`config.mk`:
```
export PLATFORM = ihp-sg13g2
export DESIGN_NAME = sensor_multi_mef
export DESIGN_NICKNAME = d
export VERILOG_FILES = /design/src/rtl/sensor_multi_mef.sv
export SDC_FILE = /design/constraint.sdc
export NUM_CORES = 1
export LEC_CHECK = 0
export BUFFER_PORTS_ARGS = -buffer_cell sg13g2_buf_2
export CAP_MARGIN = 20
export CORE_MARGIN = 20
export CORE_UTILIZATION = 50
export CTS_CLUSTER_DIAMETER = 30
export DETAILED_ROUTE_END_ITERATION = 8
export PLACE_DENSITY_LB_ADDON = 0.3
export REMOVE_ABC_BUFFERS = 1
export SETUP_SLACK_MARGIN = 0.3
export SYNTH_ARGS = -nofsm -noshare
export SYNTH_HDL_FRONTEND = slang
export SYNTH_SLANG_ARGS = --single-unit
```
`constraint.sdc`:
```
create_clock -name clock -period 1.75 [get_ports clock]
set_input_delay 0.0875 -clock clock [delete_from_list [all_inputs] [get_ports clock]]
set_output_delay 0.0875 -clock clock [all_outputs]
set_load 0.02 [all_outputs]
```
`src/rtl/sensor_multi_mef.sv`:
```
// rtl/sensor_multi_mef.sv - multi-channel sensor request FSM with 2-byte UART reply and continuous mode
module sensor_multi_mef #(
    parameter int N_CH        = 8,
    parameter int ADDR_W      = 3,
    parameter int TIMEOUT_CYC = 2500000,
    parameter int PERIOD_CYC  = 100000000
) (
    input  logic                 clock,
    input  logic                 rst_n,
    input  logic                 cmd_valid,
    output logic                 cmd_ready,
    input  logic [3:0]           cmd_code,
    input  logic [ADDR_W-1:0]    cmd_addr,
    output logic [N_CH-1:0]      sens_start,
    input  logic [N_CH-1:0]      sens_done,
    input  logic [N_CH-1:0]      sens_error,
    input  logic [8*N_CH-1:0]    sens_temp,
    input  logic [8*N_CH-1:0]    sens_hum,
    output logic                 tx_start,
    output logic [7:0]           tx_byte,
    input  logic                 tx_busy,
    input  logic                 tx_done,
    output logic                 cont_active
);

    typedef enum logic [2:0] {IDLE, START, WAIT, LOAD0, SEND0, LOAD1, SEND1} state_t;

    state_t              state, next_state;
    logic [ADDR_W-1:0]   addr_q, cont_addr;
    logic [1:0]          op_q;
    logic                cont_req_q, internal_q, cont_kind, pending;
    logic [7:0]          resp_code, resp_data;
    logic [31:0]         tmo_cnt, per_cnt;

    logic [N_CH-1:0]     sel;
    logic                done_sel, err_sel;
    logic [7:0]          temp_sel, hum_sel;
    logic                cmd_fire, int_go, code_bad, addr_bad, is_stop, timeout, tick;
    logic [1:0]          cmd_op;

    always_comb begin
        sel      = N_CH'(1) << addr_q;
        done_sel = |(sens_done & sel);
        err_sel  = |(sens_error & sel);
        temp_sel = 8'h00;
        hum_sel  = 8'h00;
        for (int k = 0; k < N_CH; k++) begin
            if (32'(addr_q) == 32'(k)) begin
                temp_sel = sens_temp[8*k +: 8];
                hum_sel  = sens_hum[8*k +: 8];
            end
        end
    end

    // A pending periodic read steals the idle cycle only when no external command is offered
    assign cmd_ready = rst_n && (state == IDLE) && (cmd_valid || !pending);
    assign cmd_fire  = cmd_valid && cmd_ready;
    assign int_go    = (state == IDLE) && pending && !cmd_valid;
    assign code_bad  = cmd_code > 4'h5;
    assign is_stop   = cmd_code == 4'h5;
    assign addr_bad  = !(32'(cmd_addr) < 32'(N_CH));
    assign timeout   = tmo_cnt == 32'(TIMEOUT_CYC - 1);
    assign tick      = cont_active && (per_cnt == 32'(PERIOD_CYC - 1));

    always_comb begin
        case (cmd_code)
            4'h1, 4'h3: cmd_op = 2'd1;
            4'h2, 4'h4: cmd_op = 2'd2;
            default:    cmd_op = 2'd0;
        endcase
    end

    always_ff @(posedge clock or negedge rst_n) begin
        if (!rst_n) state <= IDLE;
        else        state <= next_state;
    end

    always_comb begin
        next_state = state;
        sens_start = '0;
        tx_start   = 1'b0;
        tx_byte    = 8'h00;
        case (state)
            IDLE: begin
                if (cmd_fire)
                    next_state = (code_bad || is_stop || addr_bad) ? LOAD0 : START;
                else if (int_go)
                    next_state = START;
            end
            START: begin
                sens_start = sel;
                next_state = WAIT;
            end
            WAIT:  if (done_sel || timeout) next_state = LOAD0;
            LOAD0: begin
                tx_byte = resp_code;
                if (!tx_busy) begin
                    tx_start   = 1'b1;
                    next_state = SEND0;
                end
            end
            SEND0: begin
                tx_byte = resp_code;
                if (tx_done) next_state = LOAD1;
            end
            LOAD1: begin
                tx_byte = resp_data;
                if (!tx_busy) begin
                    tx_start   = 1'b1;
                    next_state = SEND1;
                end
            end
            SEND1: begin
                tx_byte = resp_data;
                if (tx_done) next_state = IDLE;
            end
            default: next_state = IDLE;
        endcase
    end

    always_ff @(posedge clock or negedge rst_n) begin
        if (!rst_n) begin
            addr_q      <= '0;
            cont_addr   <= '0;
            op_q        <= 2'd0;
            cont_req_q  <= 1'b0;
            internal_q  <= 1'b0;
            cont_kind   <= 1'b0;
            cont_active <= 1'b0;
            pending     <= 1'b0;
            resp_code   <= 8'h00;
            resp_data   <= 8'h00;
            tmo_cnt     <= '0;
            per_cnt     <= '0;
        end else begin
            if (cont_active) begin
                per_cnt <= tick ? '0 : per_cnt + 32'd1;
                if (tick) pending <= 1'b1;
            end
            case (state)
                IDLE: begin
                    if (cmd_fire) begin
                        addr_q     <= cmd_addr;
                        op_q       <= cmd_op;
                        cont_req_q <= (cmd_code == 4'h3) || (cmd_code == 4'h4);
                        internal_q <= 1'b0;
                        resp_data  <= 8'h00;
                        if (code_bad || (!is_stop && addr_bad)) begin
                            resp_code <= 8'hFF;
                        end else if (is_stop) begin
                            resp_code   <= cont_active ? (cont_kind ? 8'h0B : 8'h0A) : 8'hFF;
                            cont_active <= 1'b0;
                            pending     <= 1'b0;
                            per_cnt     <= '0;
                        end
                    end else if (int_go) begin
                        addr_q     <= cont_addr;
                        op_q       <= cont_kind ? 2'd2 : 2'd1;
                        cont_req_q <= 1'b0;
                        internal_q <= 1'b1;
                        pending    <= tick;
                    end
                end
                START: tmo_cnt <= '0;
                WAIT: begin
                    tmo_cnt <= tmo_cnt + 32'd1;
                    if (done_sel && !err_sel) begin
                        resp_code <= {6'd0, op_q};
                        resp_data <= (op_q == 2'd1) ? temp_sel : (op_q == 2'd2) ? hum_sel : 8'h00;
                        if (cont_req_q) begin
                            cont_active <= 1'b1;
                            cont_addr   <= addr_q;
                            cont_kind   <= op_q == 2'd2;
                            per_cnt     <= '0;
                            pending     <= 1'b0;
                        end
                    end else if (done_sel || timeout) begin
                        resp_code <= 8'h1F;
                        resp_data <= 8'h00;
                        if (cont_req_q || internal_q) begin
                            cont_active <= 1'b0;
                            pending     <= 1'b0;
                            per_cnt     <= '0;
                        end
                    end
                end
                default: ;
            endcase
        end
    end

endmodule

```
* Yosys cells after proc, flatten, opt, wreduce, memory -nomap -nowiden
Cells that the tools add are included.
** Storage, ports and cells
- Flip-flop bits (word level) :: 96
- Bits in latches :: 0
- RAM bits :: 0
- Memory bits (read-only) :: 0
- Output and inout port bits :: 19
- Memories :: 0
** Operators by class
- Add/subtract/negate cells :: 2
- $mul :: 0
- Div/mod/pow operators :: 0
- $lt $le $gt $ge :: 1
- Equal/unequal tests :: 35
- Shift-type cells :: 1
- Muxes and demuxes :: 83
- Bitwise gates (word level) :: 2
- Reduce and logical (&&, ||, !) cells :: 33
** Operators by type and width (count)
- 32-bit 2-to-1 mux :: 9
- 8-bit 2-to-1 mux :: 28
- 32-bit one-hot mux with 2 select lines :: 2
- 32-bit by 1-bit adder with 32-bit output, second input constant :: 2
- 8-bit one-hot mux with 2 select lines :: 3
- 32-bit by 22-bit == test with 1-bit output, second input constant :: 1
- 32-bit by 27-bit == test with 1-bit output, second input constant :: 1
- 3-bit 2-to-1 mux :: 9
- 1-bit 2-to-1 mux :: 24
- 3-bit == test, second input constant :: 7
- 3-bit one-hot mux with 7 select lines :: 1
- 8-bit bitwise AND :: 2
- 2-bit inequality test, second input constant :: 8
- 8-bit OR reduction :: 2
- 3-bit inequality test, second input constant :: 5
- 3-bit by 2-bit == test with 1-bit output, second input constant :: 4
- 2-bit OR reduction :: 5
- 4-bit by 2-bit == test with 1-bit output, second input constant :: 2
- 4-bit by 3-bit == test with 1-bit output, second input constant :: 2
- 2-bit 2-to-1 mux :: 4
- 1-bit by 3-bit << shifter with 8-bit output, first input constant :: 1
- 1-bit logical AND :: 7
- 7-bit AND reduction :: 1
- 3-bit by 1-bit == test with 1-bit output, second input constant :: 2
- other kinds (14) :: 25

* Longest topological paths before layout
Gate-level depths: netlist of the first run.
- Word-level depth :: 13
- Gate-level depth with buffers :: 10
- Mapped depth without buffers :: 6

* Least setup slack after synthesis of the first run
Ideal clock, no wire load.
- Kind :: reg-to-reg
- Start point :: register cont_active
- End point :: register per_cnt[31]
- Data arrival time :: 1.428 ns
- Slack :: 0.200 ns
- Stages on the path, launching flop included :: 11
- Buffers on the path :: 4
- Path through :: dfrbpq_1 buf_4 and4_1 buf_1 nand4_1 buf_2 nor4_2 buf_2 nand4_1 xor2_1 nor2_1
** Between the ends
- Word-level cells in the longest chain between the ends :: 7
- Elaborated cells between the ends (all ways) :: 11
- Classes of those cells :: 10 x mux; 1 x reduce/logical
** Ends and longest elaborated chain
- start: declaration :: RTL line 23 : output logic cont_active
- start signal: assignment :: RTL line 129 : cont_active <= 1'b0;
- start signal: assignment :: RTL line 152 : cont_active <= 1'b0;
- start signal: assignment :: RTL line 171 : cont_active <= 1'b1;
- 1-bit logical AND :: RTL line 63 : assign tick = cont_active && (per_cnt == 32'(PERIOD_CYC - 1));
- 32-bit 2-to-1 mux :: RTL line 137 : per_cnt <= tick ? '0 : per_cnt + 32'd1;
- 32-bit 2-to-1 mux * :: RTL line 136 : if (cont_active) begin
- 32-bit 2-to-1 mux (on tied branches) :: RTL line 180, 150
- 32-bit 2-to-1 mux (on tied branches) :: RTL line 177, 148
- 32-bit 2-to-1 mux (on tied branches) :: RTL line 167, 142
- 32-bit one-hot mux with 2 select lines * :: RTL line 140 : case (state)
- end signal: assignment :: RTL line 137
- end: declaration :: RTL line 33 : logic [31:0] tmo_cnt, per_cnt;
Mark *: on every way between the ends. The rest lies on a longest branch, timed or not.
A chain may end at the register's enable or synchronous reset.

* Final worst setup path of the first run
- Start point :: register addr_q[2]
- End point :: register resp_code[0]
** Between the ends
- Word-level cells in the longest chain between the ends :: 7
- Elaborated cells between the ends (all ways) :: 12
- Classes of those cells :: 1 x eq/ne; 1 x shift; 2 x mux; 2 x bitwise; 6 x reduce/logical
** Ends and longest elaborated chain
- start: declaration :: RTL line 29 : logic [ADDR_W-1:0] addr_q, cont_addr;
- start signal: assignment :: RTL line 143 : addr_q <= cmd_addr;
- start signal: assignment :: RTL line 157 : addr_q <= cont_addr;
- 1-bit by 3-bit << shifter with 8-bit output * :: RTL line 42 : sel = N_CH'(1) << addr_q;
- 8-bit bitwise AND :: RTL line 44 : err_sel = |(sens_error & sel);
- 8-bit OR reduction :: RTL line 44
- 1-bit logical NOT :: RTL line 167 : if (done_sel && !err_sel) begin
- 1-bit logical AND :: RTL line 167
- 3-bit inequality test (no source line) or 8-bit 2-to-1 mux (tied branches)
- 4-bit AND reduction (no source line) or 8-bit one-hot mux with 2 select lines (tied branches)
- end signal: assignment :: RTL line 151 : resp_code <= cont_active ? (cont_kind ? 8'h0B : 8'h0A) : 8'hFF;
- end signal: assignment :: RTL line 168 : resp_code <= {6'd0, op_q};
- end: declaration :: RTL line 32 : logic [7:0] resp_code, resp_data;
Marked as above.

==> results_dict.tcl, run 1 <==
set metrics [dict create \
    drt_iter0_markers 467 \
    gp_congestion 0.6586 \
    grt_pass1_vias 6485 \
    start_util_pct 51.72 \
    rsz0062_at_grt "true" \
    reg2reg_from "addr_q[2]" \
    wire_per_inst_um 27.64 \
    min_period_ns 1.488 \
    core-area_mm2 0.02236 \
    critPathRequiredTime_ns 1.93 \
    clockBufferDepth 2 \
    fin_total_pwr_mw 9.800 \
    start_kind "flop" \
    fin_cells 1031 \
    place_ws_ns 0.03746 \
    rows 39 \
    fp.dieH_um 192.1 \
    grt_start_max_net_pins 17 \
    metal3WireLength_mm 13.49 \
    syn_to_final_growth_pct 28.08 \
    ys_ff_latch 93 \
    vias 6502 \
    worst_clock_skew_ns 0.005372 \
    ys_warn_count 1 \
    p_leak_nw 571.9 \
    drc 0 \
    final_net_count 1186 \
    clockRootBuffer "buf_8" \
    drv_slew 0 \
    dr_wl_metal4_mm 1.196 \
    finalCritPeriodShare_pct 85.05 \
    power_density_mw_per_mm2 661.6 \
    cts.sinks 93 \
    grt_usage_pct 10.19 \
    cts.reportedPaths.clkPinSlew_ns 0.03 \
    ant_nets 0 \
    cts_max_level 4 \
    nWellTaps 0 \
    slew_headroom_pct 85.59 \
    critPathLaunch "addr_q[2]" \
    critPathMaxFanout 7 \
    setup_viol 0 \
    violations "max-fanout violations" \
    dieArea_mm2 0.03690 \
    io_pins 175 \
    finish.utilization_pct 66.24 \
    setup_ws_ns 0.2617 \
    cp-end-kind "flop" \
    status "finished, violations left" \
    wl_metal2_mm 13.77 \
    dieWidth_um 192.1 \
    dp_hpwl_mm 22.34 \
    reg2reg_slack_ns 0.26 \
    worstMarginPinSlew_ns 0.3612 \
    ys.flop_type "dfrbpq_1" \
    fmax_ghz 0.6719 \
    grt_overflow_total 0 \
    drv_fanout 1 \
    synth_area_per_cell_um2 15.36 \
    drive_above_1_share_pct 28.71 \
    grt_pass1_wl_mm 42.70 \
    dp.cells 962 \
    routed_wl_mm 28.49 \
    ir_worst_vdd_v 0.01383 \
    firstDrtPassIters 5 \
    placed_cell_area_mm2 0.01322 \
    synthesis.instances 753 \
    clkLatencyLatePin_ns 0.30 \
    antennaDiodeCount 0 \
    fin_area_mm2 0.01481 \
    numCtsBuffers 17 \
    antenna_found_initial 0 \
    hold_viol_final 0 \
    hold_slack_ns 0.02069 \
    setup-tns-final_ns 0 \
    cap_violations 0 \
    ys_seq_area_share_pct 39.40 \
    worstPathArrival_ns 1.67 \
    crit_type "reg2reg" \
    via_per_inst 6.306 \
    io_buffers 174 \
    cts_tree "built" \
    synth_area_mm2 0.01156 \
    hold_path.class "in2async" \
    synth.distinct_cells 33 \
]
==> layer usage <==
metal	vias to the layer above	track usage [%]	part of all wire, %
Metal3	187	17.71	47
Metal1	3335	-	-
Metal2	2978	23.39	48
Metal5	-	0	0.13
Metal4	2	0.2934	4.2
==> synthesized netlist by cell type (17+ instances only) <==
master | number | area, um^2
nand3_1 | 21 | 190.5
buf_1 | 27 | 196.0
a21oi_1 | 31 | 281.2
dfrbpq_1 | 93 | 4556
nand4_1 | 18 | 196.0
nor2b_1 | 17 | 154.2
a221oi_1 | 19 | 275.8
and2_1 | 23 | 208.7
nor3_1 | 28 | 254.0
mux2_1 | 44 | 798.3
o21ai_1 | 77 | 698.5
a22oi_1 | 46 | 499.0
nand2_1 | 65 | 471.7
nor2_1 | 64 | 464.5
xor2_1 | 22 | 319.3
inv_1 | 41 | 223.2
==> repair_timing <==
item                                    in CTS  in global routing
gates resized for setup                     42                 64
pin swaps                                   17                 37
endpoints found under the hold margin        3                  0
setup buffers                               14                 32
hold buffers                                 3                  0
endpoints found under the setup margin      76                 90
==> sequential cells by signal (all words and copies together) (netlist names) <==
name,cells
per_cnt,32
state,3
internal_q,1
cont_req_q,1
tmo_cnt,32
addr_q,3
op_q,2
cont_kind,1
resp_data,8
resp_code,5
pending,1
cont_addr,3
cont_active,1
==> final timing paths <==
check	endpoint	depth (start not counted)
worst max-delay path	resp_code[0]	11
worst min-delay path	per_cnt[16]	1
worst max register to register	resp_code[0]	11
worst min register to register	tmo_cnt[13]	1
max in group asynchronous	resp_data[5]	4
min in group clock	cont_req_q	3
==> power breakdown <==
group	total [mW]	internal (mW)	switching, mW
Combinational	4.28	1.98	2.30
Clock	2.00	1.37	0.632
Sequential	3.51	3.31	0.201
==> critical path, stage by stage, from the launching register on <==
cell	delay [ns]
dfrbpq_2	0.22
buf_1	0.10
mux2_1	0.15
and2_1	0.09
a221oi_1	0.04
buf_2	0.12
buf_1	0.09
nor4_2	0.16
buf_2	0.15
buf_8	0.09
a22oi_1	0.07
mux2_1	0.12
==> layout by cell type (no fill, tap or decap), types with 4 or more instances in the layout <==
master    synthesis  layout
a21o_1           13      13
a21oi_1          31      29
a221oi_1         19      19
a22oi_1          46      46
and2_1           23      20
and3_1            5       5
buf_1            27      88
buf_16            0      17
buf_2            10     199
buf_4             4       9
buf_8            10      10
dfrbpq_1         93      76
dfrbpq_2          0      17
inv_1            41      39
inv_2             0       4
mux2_1           44      44
mux4_1            9       9
nand2_1          65      62
nand2_2           1       4
nand2b_1         14      13
nand3_1          21      21
nand4_1          18      18
nor2_1           64      59
nor2_2            3       8
nor2b_1          17      14
nor2b_2           1       4
nor3_1           28      24
nor3_2            1       5
nor4_1           14      10
nor4_2            6      10
o21ai_1          77      77
or2_1             7       7
xnor2_1          13      13
xor2_1           22      22
==> kinds of logic after synthesis <==
| kind of cell | Yosys count | synth area share (%) |
|---|---|---|
| XOR/XNOR | 35 | 4.394 |
| AND/OR/NAND/NOR | 294 | 22.78 |
| flip-flops | 93 | 39.40 |
| multiplexers | 53 | 9.870 |
| AO/OA/AOI/OAI | 186 | 16.60 |
| buffers and inverters | 92 | 6.951 |
==> area by class of cell <==
cell class	instances	area, um^2
Timing Repair Buffer	309	2881
Clock buffer	17	749.3
Clock inverter	3	16.33
Fill cell	1122	7548
Inverter	41	235.9
Sequential cell	93	4587
Multi-Input combinational cell	568	6343
Note: power is estimated with default switching activity, not from simulation.
==> run 2, diff against run 1 <==
--- a/config.mk
+++ b/config.mk
@@ -5,6 +5,7 @@
 export SDC_FILE = /design/constraint.sdc
 export NUM_CORES = 1
 export LEC_CHECK = 0
+export ABC_AREA = 1
 export BUFFER_PORTS_ARGS = -buffer_cell sg13g2_buf_2
 export CAP_MARGIN = 20
 export CORE_MARGIN = 20
==> run 2 against run 1 <==
Compared with the run above:
- the flow finishes with violations (max-fanout violations, negative setup slack)
- sequential cell count did not move
- synthesized cell count shrank 1.5%
- clock skew grew 0.0016 ns
- first-iteration DRC count is 57% higher
- routed wire length grew 27%
- synthesized area fell by 13%
- non-clock buffer count grew 118
- hold slack gained 0.018 ns
- core utilization up 13 points
- largest cell class unchanged
- highest routed layer unchanged
==> results_dict.tcl, run 2 <==
set metrics [dict create \
    rows 36 \
    routed_wl_mm 36.13 \
    yosysMostFrequentCell "inv_1" \
    seq_area_mm2 0.004576 \
    io_buffers 174 \
    cts_max_level 4 \
    fillers 728 \
    placed_cell_area_mm2 0.01213 \
    clkLatencyLatePin_ns 0.30 \
    mostFrequentLayoutCells "buf_2, buf_1, inv_1, dfrbpq_1, a22oi_1" \
    antenna_found_initial 0 \
    drv_fanout 1 \
    grtUsagemetal3_pct 17.37 \
    gp_congestion 0.6111 \
    fin_area_mm2 0.01522 \
    grt_util_metal4_pct 1.037 \
    final_common_cell "buf_2" \
    critPathRequiredTime_ns 1.92 \
    synth_area_leaders "dfrbpq_1, a22oi_1, nor2_1" \
    rsz0062_at_grt "true" \
    grt_start_max_net_pins 17 \
    antennaDiodeCount 0 \
    ys_warn_count 1 \
    ant_nets 0 \
    io_pins 175 \
    dp_hpwl_mm 21.18 \
    cts.sinks 93 \
    firstDrtPassIters 5 \
    fin_total_pwr_mw 8.809 \
    grt_pass1_wl_mm 46.02 \
    finish.utilization_pct 78.97 \
    crit_chain "nand2_2 > nor2_2 > nand2b_1 > nor3_2 > nand2_2 > nor3_2 > nand2_2 > nor3_2 > inv_2 > nor3_2 > nand2_2 > nor3_2 > inv_1 > nor3_2 > buf_1 > buf_1 > buf_2 > a21oi_2" \
    power_density_mw_per_mm2 578.9 \
    fp.dieH_um 182.1 \
    ir_worst_vdd_v 0.009426 \
    fmax_ghz 0.4464 \
    grt_overflow_total 0 \
    metal2_usage_pct 32.06 \
    worstPathArrival_ns 2.41 \
    start_util_pct 52.41 \
    via_per_inst 6.681 \
    status "finished, violations left" \
    ys_ff_latch 93 \
    drc 0 \
    synth_area_mm2 0.01010 \
    slew_headroom_pct 89.09 \
    multi_input_area_mm2 0.005280 \
    start_kind "flop" \
    worst_clock_skew_ns 0.006992 \
    dieArea_mm2 0.03317 \
    hold_slack_ns 0.03897 \
    p_leak_nw 392.0 \
    cp-end-kind "flop" \
    ys.flop_type "dfrbpq_1" \
    violations "max-fanout violations, negative setup slack" \
    dieWidth_um 182.1 \
    largestRegisters "per_cnt (32), tmo_cnt (32), resp_data (8)" \
    synth_area_leader_cell "dfrbpq_1" \
    critPathMostFrequentCell "nor3_2" \
    drv_slew 0 \
    grt_pass1_vias 6702 \
    slowest_delay_ns 0.20 \
    critPathSlowestCell "dfrbpq_2" \
    worstPathBufferInverterCount 5 \
    clockRootBuffer "buf_8" \
    setup_ws_ns -0.4903 \
    synth_area_per_cell_um2 13.61 \
    finalCritPeriodShare_pct 128.0 \
    ys_seq_area_share_pct 45.13 \
    hold_path.class "in2reg" \
    setup_viol 38 \
    cp_top_family "simple AND/OR/NAND/NOR gates" \
    core-area_mm2 0.01927 \
    min_period_ns 2.240 \
    wire_per_inst_um 31.06 \
    clockBufferDepth 2 \
    grt_usage_pct 12.15 \
    worstMarginPinSlew_ns 0.2735 \
    crit_type "reg2reg" \
    cts_tree "built" \
    netlist.area_leader.share_pct 45.13 \
    final_net_count 1318 \
    critPathMaxFanout 4 \
    drive_above_1_share_pct 35.51 \
    synth.distinct_cells 31 \
    vias 7770 \
    hold_viol_final 0 \
    cts.reportedPaths.clkPinSlew_ns 0.03 \
    cap_violations 0 \
    numCtsBuffers 17 \
    drt_iter0_markers 731 \
    grt-busiest-layer "Metal2" \
    synthesis.instances 742 \
    nWellTaps 0 \
    syn_to_final_growth_pct 50.68 \
    synth_top_cells_by_count "inv_1, dfrbpq_1, nor2_1, nand2_1, a22oi_1" \
]
[run 2: cell types whose count changed in the layout (fill, tap and decap cells not counted), moves of 22 or more]
cell     delta
nor3_2     +30
nand2_2    +36
inv_1      +45
a22oi_1    +33
mux2_1     -44
buf_1     +102
nor2_2     +22
[run 2: worst register-to-register path, stage delays in order (launching register included)]
cell and delay (ns):
dfrbpq_2 0.20, nand2_2 0.07, nor2_2 0.06, nand2b_1 0.10, nor3_2 0.15, nand2_2 0.10, nor3_2 0.15, nand2_2 0.10
nor3_2 0.12, inv_2 0.07, nor3_2 0.16, nand2_2 0.09, nor3_2 0.15, inv_1 0.08, nor3_2 0.17, buf_1 0.13
buf_1 0.08, buf_2 0.08, a21oi_2 0.05
[run 2: path summary, 6_finish.rpt]
| kind | slack (ns) | startpoint | to | cells past startpoint |
|---|---|---|---|---|
| max | -0.49 | per_cnt[5] | per_cnt[27] | 18 |
| min | 0.04 | tx_busy | state[0] | 3 |
| max reg2reg | -0.49 | per_cnt[5] | per_cnt[27] | 18 |
| min reg2reg | 0.30 | resp_code[0] | resp_code[0] | 2 |
| max in group asynchronous | 0.93 | rst_n | addr_q[0] | 4 |
| min in group asynchronous | 0.21 | rst_n | per_cnt[11] | 2 |
[run 2: what timing repair did]
item	in CTS	in global routing
hold endpoints to repair	3	0
pin swaps	26	52
gates resized for setup	110	119
setup buffers	107	54
hold buffers	3	0
endpoints found under the setup margin	75	97
[run 2: cell type report]
type	instances	area share, %
clock buffer	17	4.924
clock inverter	3	0.1073
inverter	107	4.424
multi-input combinational	516	34.70
sequential	93	30.07
timing repair buffer	427	25.78
[run 2: power breakdown]
group          switching (mW)  internal, mW
clock                   0.662          1.37
sequential              0.149          3.32
combinational            1.92          1.39
total                    2.73          6.08
[run 2: routing by layer]
layer / routed length [um] / part of all wire (%)
Metal3: 13450 / 37
Metal4: 4786 / 13
Metal5: 50 / 0.14
Metal2: 17840 / 49
[run 2: metrics by stage]
step | cells | setup slack (ns) | setup TNS, ns
4_1_cts | 1109 | 0.00005440 | 0
5_1_grt | 1163 | -0.5712 | -14.02
6_report | 1163 | -0.4903 | -8.847
3_5_place_dp | 979 | -0.05899 | -0.4228
3_3_place_gp | 979 | 0.01132 | 0
2_1_floorplan | 716 | -0.6968 | -19.47
[run 2: cell families (layout without fill, tap and decap cells)]
group / Yosys count / count (layout) / share of synthesized area, %
compound gates: 177 / 177 / 17.51
xor+xnor: 2 / 2 / 0.2875
buf+inv: 133 / 554 / 7.746
flops: 93 / 93 / 45.13
simple gates: 337 / 337 / 29.33
